`config.mk`:
```
export PLATFORM = ihp-sg13g2
export DESIGN_NAME = seq_det
export DESIGN_NICKNAME = d
export VERILOG_FILES = /design/src/rtl/seq_det_pkg.sv /design/src/rtl/seq_det_cnt.sv /design/src/rtl/seq_det.sv
export SDC_FILE = /design/constraint.sdc
export NUM_CORES = 1
export LEC_CHECK = 0
export BUFFER_PORTS_ARGS = -buffer_cell sg13g2_buf_2
export CAP_MARGIN = 5
export CORE_AREA = 18 18 81 84
export CTS_CLUSTER_SIZE = 4
export DETAILED_ROUTE_END_ITERATION = 6
export DIE_AREA = 0 0 99 102
export GPL_ROUTABILITY_DRIVEN = 0
export PLACE_DENSITY = 0.42
export SYNTH_ARGS = -nofsm -noshare
export SYNTH_HDL_FRONTEND = slang
export SYNTH_SLANG_ARGS = --single-unit
```
`constraint.sdc`:
```
create_clock -name clk -period 1.7 [get_ports clk]
set_input_delay 0.255 -clock clk [delete_from_list [all_inputs] [get_ports clk]]
set_output_delay 0.255 -clock clk [all_outputs]
set_load 0.03 [all_outputs]
```
`src/rtl/seq_det_pkg.sv`:
```
// Shared types and constants for the 101010 serial pattern detector.
package seq_det_pkg;

  typedef enum logic [2:0] {
    ST_IDLE   = 3'd0,
    ST_S1     = 3'd1,
    ST_S10    = 3'd2,
    ST_S101   = 3'd3,
    ST_S1010  = 3'd4,
    ST_S10101 = 3'd5,
    ST_DET    = 3'd6
  } state_t;

  // Transmitted MSB first: PATTERN[5] is the first bit on the wire.
  localparam logic [5:0] PATTERN = 6'b101010;

endpackage

```
`src/rtl/seq_det_cnt.sv`:
```
// Saturating up-counter of detections; holds at all-ones instead of wrapping.
module seq_det_cnt #(
  parameter int unsigned CNT_W = 8
) (
  input  logic             clk,
  input  logic             rst,
  input  logic             inc,
  output logic [CNT_W-1:0] cnt
);

  logic [CNT_W-1:0] r_cnt;

  always_ff @(posedge clk or negedge rst) begin
    if (!rst) begin
      r_cnt <= '0;
    end else if (inc && (r_cnt != '1)) begin
      r_cnt <= CNT_W'(r_cnt + 1);
    end
  end

  assign cnt = r_cnt;

endmodule

```
`src/rtl/seq_det.sv`:
```
// Moore detector for serial pattern 101010 with a saturating detection counter.
// Define SEQ_DET_OVERLAP_EN to let a match reuse its trailing "1010" for the next one.
module seq_det
  import seq_det_pkg::*;
#(
  parameter int unsigned CNT_W = 8
) (
  input  logic             clk,
  input  logic             rst,
  input  logic             x,
  output logic             z,
  output logic [CNT_W-1:0] det_cnt
);

`ifdef SEQ_DET_OVERLAP_EN
  localparam state_t DET_ON_ONE = ST_S10101;
`else
  localparam state_t DET_ON_ONE = ST_S1;
`endif

  state_t r_state;
  state_t w_next;
  logic   w_inc;

  always_ff @(posedge clk or negedge rst) begin
    if (!rst) begin
      r_state <= ST_IDLE;
    end else begin
      r_state <= w_next;
    end
  end

  always_comb begin
    w_next = r_state;
    case (r_state)
      ST_IDLE:   w_next = x ? ST_S1     : ST_IDLE;
      ST_S1:     w_next = x ? ST_S1     : ST_S10;
      ST_S10:    w_next = x ? ST_S101   : ST_IDLE;
      ST_S101:   w_next = x ? ST_S1     : ST_S1010;
      ST_S1010:  w_next = x ? ST_S10101 : ST_IDLE;
      ST_S10101: w_next = x ? ST_S1     : ST_DET;
      ST_DET:    w_next = x ? DET_ON_ONE : ST_IDLE;
      default:   w_next = ST_IDLE;
    endcase
  end

  // DET never self-loops, so every cycle whose next state is DET is a fresh entry.
  assign w_inc = (w_next == ST_DET);
  assign z     = (r_state == ST_DET);

  seq_det_cnt #(
    .CNT_W(CNT_W)
  ) u_cnt (
    .clk (clk),
    .rst (rst),
    .inc (w_inc),
    .cnt (det_cnt)
  );

endmodule

```
==> summary.txt, run 1 <==
Floorplan
  • Die height: 102 um
  • Core Box Area: between 4000 and 5000 um2
  • Cell row count: 17
  • Tap cells: 0
  • Starting density of the core: approximately a quarter
  • Die area: 10100 um2
  • I/O pin cnt: 12
  • Die Width: about 100 um

Timing
  • Unrepaired setup endpoints after global routing: no
  • Clock skew: approximately 0.0048 ns
  • Final setup violation count: 0
  • Slew Limit Fails: 0
  • Crit share post-route: 61.7%
  • Setup slack after layout: 0.651 ns
  • Max-fanout violation count: 0
  • Setup TNS: 0 ns
  • Rel. slew slack: between 90% and 100%
  • Fin Hold WS: 0.243 ns
  • Fmax: 0.953 GHz
  • Tightest Pin Transition: 0.202 ns
  • Hold Vio Cnt, Final: 0
  • Min Tclk post-route: 1.05 ns

Global routing
  • First-pass GRT wire length: 2340 um
  • Initial antenna violation count: 0
  • Largest net degree at the start of global routing: 8
  • Vias in the first global route: between 300 and 400
  • Gr usage total: 2.22%
  • Global route total overflow: 0

Logic synthesis
  • Net count after synthesis: 55
  • Top cells by area, synth: dfrbpq_1 (56%), mux2_1 (3.8%), nand2b_1 (3.8%), and4_1 (3.0%), nand2_1 (3.0%)
  • Area leader, netlist: dfrbpq_1
  • Top cell type's share of synthesized area: 56.0%
  • Post-synthesis mux area share: a little under 6%
  • Syn Inst Count: 52
  • Simple-Gate Fraction of Synth Area: 27.0%
  • XOR/XNOR Fraction of Synth Area: 0%
  • Avg Cell Area, Syn: 18.5 um2
  • Synthesized flop and latch total: 11
  • Area of the mapped netlist: 962 um2
  • Synthesis Warnings: 1
  • Main combinational cell family by area after synthesis: simple AND/OR/NAND/NOR gates
  • Yosys cell types: 21
  • Compound-Gate Fraction of Synth Area: 9.43%
  • Post-synthesis sequential area ratio: a little under three fifths

Power and ir drop
  • Leak pwr: 0.182 uW
  • Clock power share: between 10% and 20%
  • Seq pwr share: between 70% and 80%
  • Combinational Power Share: 10.9%
  • PD cells: 500 nW/um2
  • Int Pwr: 436 uW
  • Switching pwr: 114 uW
  • Peak VDD IR: 0.00211 V
  • Switching share of power: 20.8%

Critical path
  • Setup CP Type: flip-flop to flip-flop
  • Critical Path RT: approximately 1.8 ns
  • Worst setup SP type: flip-flop
  • Critical path peak fanout: 7
  • FF-to-FF Start: u_cnt.cnt[0]$_DFFE_PN0P_
  • CP Capture Type: flip-flop
  • Crit path DAT: 1.10 ns
  • CP startpoint: u_cnt.cnt[0]$_DFFE_PN0P_

Place
  • Placed cell count: 64
  • Post-DP HPWL: 1200 um
  • Pre-CTS WS: approximately 0.60 ns
  • I/O Buffers: 11

Finish
  • Final Non-Filler Cells: between 60 and 70
  • Nets: roughly 70
  • Area grow syn2layout: 14.5%
  • Layout cell share with drive strength beyond 1: 27.9%
  • Ant diodes: 0

Hold path
  • HP Start: x
  • Tightest Hold Check Type: input port to flip-flop

Clock network
  • Post-CTS setup repair buffer count: 0
  • Sink Count: 11
  • Clk buf depth: 2
  • CTS tree: done
  • CTS root buffer: buf_2
  • Post-cts sizing count: 0
  • # H-tree levels: 1
  • CTS Buf Count: 3
  • Clk Latency, worst-skew pair: 0.17 ns
  • Hold_buf cts: 0
  • Worst-path clk slew: 0.07 ns

Routing
  • DRT Pass-1 Iters: 4
  • Metal2 wire length: 750 um
  • Drt drc: 0
  • Initial DRC Count: 31
  • Final ANT Viol Nets: 0
  • Via density: 5.90
  • Metal3 Wirelength: 765 um
  • Routed len/inst: 22.4 um
  • WL Metal4: 10 um
  • Final WL: approximately 1500 um
  • Via count: 401

Run status
  • Status: completed

Run
  • Max-Cap Viols: 0
==> kinds of logic after synthesis <==
family / after synthesis
AO/OA/AOI/OAI: 9
buffers and inverters: 3
flip-flops: 11
multiplexers: 3
AND/OR/NAND/NOR: 26
==> stage by stage <==
stage / util (%) / instance area, um2 / total power, uW
global route: 27.5 / 1100 / 573
CTS: 27.5 / 1100 / 559
floorplan: - / 962 / 437
detailed placement: 26.7 / 1070 / 467
finish: 27.5 / 1100 / 551
global placement: 26.7 / 1070 / 467
==> registers in the layout, indices dropped and copies added, names as in the netlist <==
register	cells
u_cnt.cnt	8
r_state	3
==> routing by layer <==
metal	vias to the layer above	part of all wire [%]	GRT usage, %
Metal3	4	50	4.27
Metal4	0	0.66	0
Metal1	221	-	-
Metal2	176	49	4.61
Metal5	-	0	0
==> final timing paths <==
kind,end,slack [ns],depth (start not counted)
max,u_cnt.cnt[6]$_DFFE_PN0P_,0.65,4
max in group asynchronous,u_cnt.cnt[7]$_DFFE_PN0P_,1.14,2
min in group asynchronous,u_cnt.cnt[3]$_DFFE_PN0P_,0.29,1
min,r_state[0]$_DFF_PN0_,0.24,2
min reg2reg,u_cnt.cnt[2]$_DFFE_PN0P_,0.32,2
max reg2reg,u_cnt.cnt[6]$_DFFE_PN0P_,0.65,4
==> cell usage after synthesis, drive strengths merged <==
cell,number
dfrbpq,11
nand2b,5
nor2,5
nand2,4
a21oi,3
inv,3
mux2,3
o21ai,3
a21o,2
and3,2
and4,2
nand3,2
nand4,2
or2,2
a22oi,1
and2,1
nor3,1
==> cell usage in the layout (no fill, tap or decap), drive strengths merged, types with 3 or more instances in the layout <==
cell	netlist	routed
nor2	5	5
nand2	4	4
o21ai	3	3
mux2	3	3
a21oi	3	3
dfrbpq	11	11
nand2b	5	5
inv	3	4
buf	0	15
==> power groups by stage <==
stage / sequential, uW / clock, uW / combinational (uW)
after floorplan: 420 / 0 / 17.2
after global placement: 405 / 0 / 62.0
after detailed placement: 406 / 0 / 60.6
after CTS: 399 / 99.5 / 60.8
after global routing: 401 / 108 / 64.5
final: 399 / 92.2 / 60.1
==> critical path: stages (launching register included) <==
cell and delay [ns]:
dfrbpq_1 0.25, nand4_1 0.18, nor3_2 0.16, and3_1 0.18, mux2_1 0.16
==> cell type report <==
cell class / instances / area [um2]
fillers: 289 / 2910
flip-flops and latches: 11 / 539
multi-input cells: 38 / 406
repair buffers: 12 / 107
clock buffers: 3 / 27.2
inverters: 3 / 16.3
clock inverters: 1 / 5.44
Note: power is estimated with default switching activity, not from simulation.
==> inputs of run 2 (changes only) <==
clock period = 1 ns   (was 1.7 ns; I/O delays follow)
==> run 2 against run 1 <==
Against the previous run:
- clock power increased by 69%
- combinational power increased by 130%
- wire length increased by 6.1%
- worst hold slack got worse by 0.10 ns
- clock skew decreased by 0.0042 ns
- maximum frequency increased by 12%
- die area unchanged
- first-iteration DRC count decreased by 77%
- register-to-register slack got worse by 0.59 ns
- critical path type unchanged
- critical endpoint unchanged
==> summary.txt, run 2 (synthesis gave the netlist of run 1 again) <==
Timing
  • Rel. slew slack: 93.6% (+1.7 points)
  • Slew Limit Fails: 0 (unchanged)
  • Crit share post-route: 93.7% (+32 points)
  • Unrepaired setup endpoints after global routing: yes
  • Fmax: 1.07 GHz (+12%)
  • Tightest Pin Transition: 0.161 ns (-0.0418 ns)
  • Fin Hold WS: 0.142 ns (-0.101 ns)
  • Setup TNS: 0 ns (unchanged)
  • Clock skew: 0.000652 ns (-0.00417 ns)
  • Hold Vio Cnt, Final: 0 (unchanged)
  • Setup slack after layout: 0.0633 ns (-0.588 ns)
  • Min Tclk post-route: 0.937 ns (-0.112 ns)
  • Final setup violation count: 0 (unchanged)
  • Max-fanout violation count: 0 (unchanged)

Critical path
  • CP startpoint: u_cnt.cnt[2]$_DFFE_PN0P_
  • Reg-to-reg endpoint: u_cnt.cnt[6]$_DFFE_PN0P_
  • Worst path slowest cell: dfrbpq_2
  • Worst path depth: 4 (unchanged)
  • Critical Path RT: 1.06 ns (-0.69 ns)
  • CP Capture Type: flip-flop
  • Worst setup SP type: flip-flop
  • FF-to-FF Start: u_cnt.cnt[2]$_DFFE_PN0P_
  • Worst path max stage delay: 0.21 ns (-0.04 ns)
  • R2R setup slack: 0.06 ns (-0.59 ns)
  • Setup CP Type: flip-flop to flip-flop
  • Critical Path Sink: u_cnt.cnt[6]$_DFFE_PN0P_
  • Top delay family on crit path: simple AND/OR/NAND/NOR gates
  • Buffers & Inverters on Critical Path: 0 (unchanged)
  • Crit path DAT: 0.99 ns (-0.11 ns)
  • CP Cell Sequence: nand4_1, nor3_2, and3_1, mux2_1
  • Critical path peak fanout: 4 (-3)
  • Reg2Reg Depth: 4 (unchanged)

Floorplan
  • Cell row count: 17 (unchanged)
  • Die Width: 99 um (unchanged)
  • Die height: 102 um (unchanged)
  • Starting density of the core: 24.0% (unchanged)
  • I/O pin cnt: 12 (unchanged)
  • Die area: 10100 um2 (unchanged)
  • Tap cells: 0 (unchanged)
  • Core Box Area: 4010 um2 (unchanged)

Finish
  • Layout cell share with drive strength beyond 1: 29.5% (+1.5 points)
  • Cell area after layout: 1180 um2 (+7.2%)
  • Commonest non-fill, non-tap cells in the layout: buf_2 (14), buf_1 (11), dfrbpq_1 (7)
  • Nets: 82 (+14%)
  • Ant diodes: 0 (unchanged)
  • Max reg flops: 8 (unchanged)
  • Area grow syn2layout: 22.8%
  • Commonest non-fill, non-tap cell in the layout: buf_2

Routing
  • Drt drc: 0 (unchanged)
  • WL Metal4: 1 um (-90%)
  • Routed len/inst: 20.8 um (-7.5%)
  • Final WL: 1620 um (+6.1%)
  • Metal3 Wirelength: 663 um (-13%)
  • Initial DRC Count: 7 (-77%)
  • DRT Pass-1 Iters: 2 (-2)
  • Via density: 5.46 (-7.4%)
  • Final ANT Viol Nets: 0 (unchanged)
  • Metal2 wire length: 954 um (+27%)
  • Via count: 426 (+6.2%)

Clock network
  • # H-tree levels: 1 (unchanged)
  • Sink Count: 11 (unchanged)
  • Clk buf depth: 2 (unchanged)
  • Clk Latency, worst-skew pair: 0.16 ns (about the same)
  • CTS root buffer: buf_2
  • CTS tree: done
  • CTS Buf Count: 3 (unchanged)
  • Post-cts sizing count: 0 (unchanged)
  • Worst-path clk slew: 0.07 ns (about the same)

Run
  • Max-Cap Viols: 0 (unchanged)

Power and ir drop
  • Peak VDD IR: 0.00739 V (+250%)
  • Leak pwr: 0.179 uW (-1.6%)
  • PD cells: 811 nW/um2 (+62%)

Hold path
  • Hold depth: 2 (unchanged)
  • Tightest Hold Check Type: input port to flip-flop

Global routing
  • Global route total overflow: 0 (unchanged)
  • Gr usage total: 2.56% (+0.33 points)
  • Initial antenna violation count: 0 (unchanged)
  • First-pass GRT wire length: 2750 um (+18%)
  • Vias in the first global route: 477 (+22%)
  • Largest net degree at the start of global routing: 9 (+1)

Place
  • Pre-CTS WS: 0.0506 ns (-0.551 ns)
  • I/O Buffers: 11 (unchanged)
  • Post-DP HPWL: 1290 um (+7.2%)
  • Cell Area, Placed: 1150 um2 (+7.5%)

Run status
  • Status: completed
-- run 2: cell count changes in the layout (fill, tap and decap cells not counted), sizes merged --
cell  change
buf      +10
-- run 2: where the power goes --
part / total (uW) / internal (uW) / switching (uW)
logic: 140 / 49.0 / 90.6
registers: 662 / 648 / 14.6
clock network: 156 / 63.0 / 93.0
-- run 2: cell type report --
class | instances | area [um2]
clock buffers | 3 | 27.2
clock inverters | 1 | 5.44
fillers | 281 | 2830
inverters | 3 | 16.3
multi-input cells | 38 | 406
flip-flops and latches | 11 | 546
repair buffers | 22 | 180
-- run 2: worst min-delay path by stage --
stage / from / to / slack, ns
after detailed placement: u_cnt.cnt[2]$_DFFE_PN0P_ / u_cnt.cnt[2]$_DFFE_PN0P_ / 0.30
after CTS: x / r_state[0]$_DFF_PN0_ / 0.14
after floorplan: x / r_state[0]$_DFF_PN0_ / 0.24
after global routing: x / r_state[0]$_DFF_PN0_ / 0.12
final: x / r_state[0]$_DFF_PN0_ / 0.14
after global placement: u_cnt.cnt[2]$_DFFE_PN0P_ / u_cnt.cnt[2]$_DFFE_PN0P_ / 0.31
-- run 2: what timing repair did --
action / 4_1_cts / 5_1_grt
hold buffers: 0 / 0
setup endpoints to repair: 0 / 2
setup buffers: 0 / 0
-- run 2: layer usage --
metal | part of all wire [%] | global-route usage (%)
Metal2 | 59 | 6.72
Metal3 | 41 | 3.79
Metal5 | 0 | 0
Metal4 | 0.062 | 0
-- run 2: metrics by stage --
stage               std cells  util [%]  total power, uW
finish                     78      29.5              958
global route               78      29.5             1010
CTS                        78      29.5              969
floorplan                  52         -              751
global placement           74      28.6              816
detailed placement         74      28.6              816
==> inputs of run 3 (changes only) <==
CTS_CLUSTER_DIAMETER = 150   (was not set)
clock period = 0.9 ns   (was 1 ns; I/O delays follow)
==> run 3 against run 2 <==
Against the previous run:
- the run now ends with negative setup slack unresolved
- wire length increased by 0.99%
- first-iteration DRC count increased to 3.7 times the previous value
- combinational power increased by 19%
- worst hold slack improved by 0.048 ns
- flip-flop and latch count unchanged
- final cell count increased by 6.4%
- clock skew increased by 0.00092 ns
- highest routed layer is now Metal3
==> summary.txt, run 3 (synthesis gave the netlist of run 1 again) <==
Routing
  • Final ANT Viol Nets: 0 (unchanged)
  • Drt drc: 0 (unchanged)
  • Routed len/inst: 19.7 um (-5.1%)
  • DRT Pass-1 Iters: 3 (+1)
  • Via density: 5.31 (-2.7%)
  • WL Metal4: 0 um (-100%)
  • Initial DRC Count: 26 (+19)
  • Metal2 wire length: 1000 um (+4.8%)
  • Via count: 441 (+3.5%)
  • Metal3 Wirelength: 635 um (-4.2%)
  • Final WL: 1640 um (+0.99%)

Run status
  • Status: finished, violations left
  • Failing checks: negative setup slack

Finish
  • Final Non-Filler Cells: 83 (+6.4%)
  • Fill count: 279 (-0.71%)
  • Nets: 87 (+6.1%)
  • Ant diodes: 0 (unchanged)
  • Fin util: 30.7% (+1.2 points)
  • Area grow syn2layout: 27.9%
  • Commonest non-fill, non-tap cells in the layout: buf_2 (17), buf_1 (13), dfrbpq_1 (6)
  • Commonest non-fill, non-tap cell in the layout: buf_2
  • Layout cell share with drive strength beyond 1: 33.7% (+4.2 points)
  • Max reg flops: 8 (unchanged)

Timing
  • Setup TNS: -0.00936 ns (-0.00936 ns)
  • Setup slack after layout: -0.00936 ns (-0.0727 ns)
  • Rel. slew slack: 93.8% (+0.25 points)
  • Crit share post-route: 101% (+7.4 points)
  • Tightest Pin Transition: 0.154 ns (-0.00618 ns)
  • Fmax: 1.10 GHz (+3.0%)
  • Hold Vio Cnt, Final: 0 (unchanged)
  • Final setup violation count: 1 (+1)
  • Unrepaired setup endpoints after global routing: yes
  • Clock skew: 0.00157 ns (+0.000922 ns)
  • Max-fanout violation count: 0 (unchanged)
  • Min Tclk post-route: 0.909 ns (-0.0273 ns)
  • Slew Limit Fails: 0 (unchanged)

Clock network
  • Hold_buf cts: 0 (unchanged)
  • # H-tree levels: 1 (unchanged)
  • Post-CTS setup repair buffer count: 0 (unchanged)
  • CTS tree: done
  • Worst-path clk slew: 0.07 ns (about the same)
  • Sink Count: 11 (unchanged)
  • Clk Latency, worst-skew pair: 0.16 ns (about the same)
  • CTS root buffer: buf_2
  • Clk buf depth: 2 (unchanged)
  • CTS Buf Count: 3 (unchanged)

Floorplan
  • Die height: 102 um (unchanged)
  • Cell row count: 17 (unchanged)
  • Starting density of the core: 24.0% (unchanged)
  • I/O pin cnt: 12 (unchanged)
  • Core Box Area: 4010 um2 (unchanged)
  • Die area: 10100 um2 (unchanged)
  • Die Width: 99 um (unchanged)
  • Tap cells: 0 (unchanged)

Power and ir drop
  • Switching share of power: 20.8% (+0.069 points)
  • Seq pwr share: 68.4% (-0.7 points)
  • Peak VDD IR: 0.00294 V (-60%)
  • Combinational Power Share: 15.5% (+0.9 points)
  • Clock power share: 16.1% (-0.2 points)
  • Int Pwr: 851 uW (+12%)
  • Switching pwr: 223 uW (+12%)
  • PD cells: 873 nW/um2 (+7.6%)
  • Leak pwr: 0.177 uW (-1.5%)
  • Total power: 1070 uW (+12%)

Critical path
  • Crit path DAT: 0.97 ns (-0.02 ns)
  • Worst setup SP type: flip-flop
  • Critical Path RT: 0.96 ns (-0.10 ns)
  • CP Capture Type: flip-flop
  • Critical path peak fanout: 2 (-2)
  • Setup CP Type: flip-flop to flip-flop

Global routing
  • Vias in the first global route: 476 (-0.21%)
  • Largest net degree at the start of global routing: 7 (-2)
  • First-pass GRT wire length: 2700 um (-1.8%)
  • Gr usage total: 2.43% (-0.13 points)
  • Initial antenna violation count: 0 (unchanged)
  • Global route total overflow: 0 (unchanged)

Place
  • I/O Buffers: 11 (unchanged)
  • Placed cell count: 79 (+6.8%)
  • Post-DP HPWL: 1310 um (+1.4%)

Hold path
  • Tightest Hold Check Type: input port to async pin

Run
  • Max-Cap Viols: 0 (unchanged)
[run 3: cell count changes in the layout (fill, tap and decap cells not counted)]
cell	change
dfrbpq_1	-1
buf_1	+2
buf_2	+3
nand2b_2	+1
dfrbpq_2	+1
nand2b_1	-1
[run 3: final cells by class]
cell class	instances	area, um2	area share [%]
Multi-Input combinational cell	38	412	33.5
Timing Repair Buffer	27	221	18.0
Clock buffer	3	27.2	2.21
Clock inverter	1	5.44	0.442
Sequential cell	11	548	44.5
Inverter	3	16.3	1.33
[run 3: final timing paths]
kind	startpoint	endpoint	slack [ns]	depth (start not counted)
setup / recovery	u_cnt.cnt[1]$_DFFE_PN0P_	u_cnt.cnt[6]$_DFFE_PN0P_	-0.009	4
hold / removal	rst	u_cnt.cnt[3]$_DFFE_PN0P_	0.19	1
setup reg to reg	u_cnt.cnt[1]$_DFFE_PN0P_	u_cnt.cnt[6]$_DFFE_PN0P_	-0.009	4
hold reg to reg	u_cnt.cnt[6]$_DFFE_PN0P_	u_cnt.cnt[6]$_DFFE_PN0P_	0.36	1
max in group asynchronous	rst	r_state[2]$_DFF_PN0_	0.53	2
min in group clk	x	r_state[0]$_DFF_PN0_	0.19	3
[run 3: per-stage QoR]
step                      cell area [um2]  setup WS (ns)  hold slack (ns)
after floorplan                       971        -0.0757            0.222
after global placement               1190       -0.00905            0.334
after detailed placement             1190       -0.00524            0.337
after CTS                            1220        -0.0231            0.187
after global routing                 1230        -0.0981            0.185
final                                1230       -0.00936            0.190
[run 3: routing by layer]
layer	track usage, %	part of all wire, %	up-vias
Metal5	0	0	-
Metal4	0	0	0
Metal3	3.57	39	0
Metal2	6.44	61	188
Metal1	-	-	253
[run 3: power groups by stage]
stage / registers [uW] / clock network (uW) / logic (uW)
2_1_floorplan: 803 / 0 / 32.4
3_3_place_gp: 751 / 0 / 164
3_5_place_dp: 747 / 0 / 165
4_1_cts: 734 / 180 / 166
5_1_grt: 738 / 197 / 181
6_report: 735 / 173 / 167
[run 3: timing repair]
| action | CTS | global route |
|---|---|---|
| resized for setup | 0 | 3 |
| endpoints found under the setup margin | 3 | 9 |
| gates cloned | 0 | 0 |
| hold endpoints to repair | 0 | 0 |
| pin swaps | 0 | 5 |
[run 3: critical path, cell delays in order, from the launching register on]
cell and delay, ns:
dfrbpq_2 0.20, nand4_1 0.17, nor3_2 0.11, and3_1 0.16
mux2_1 0.16
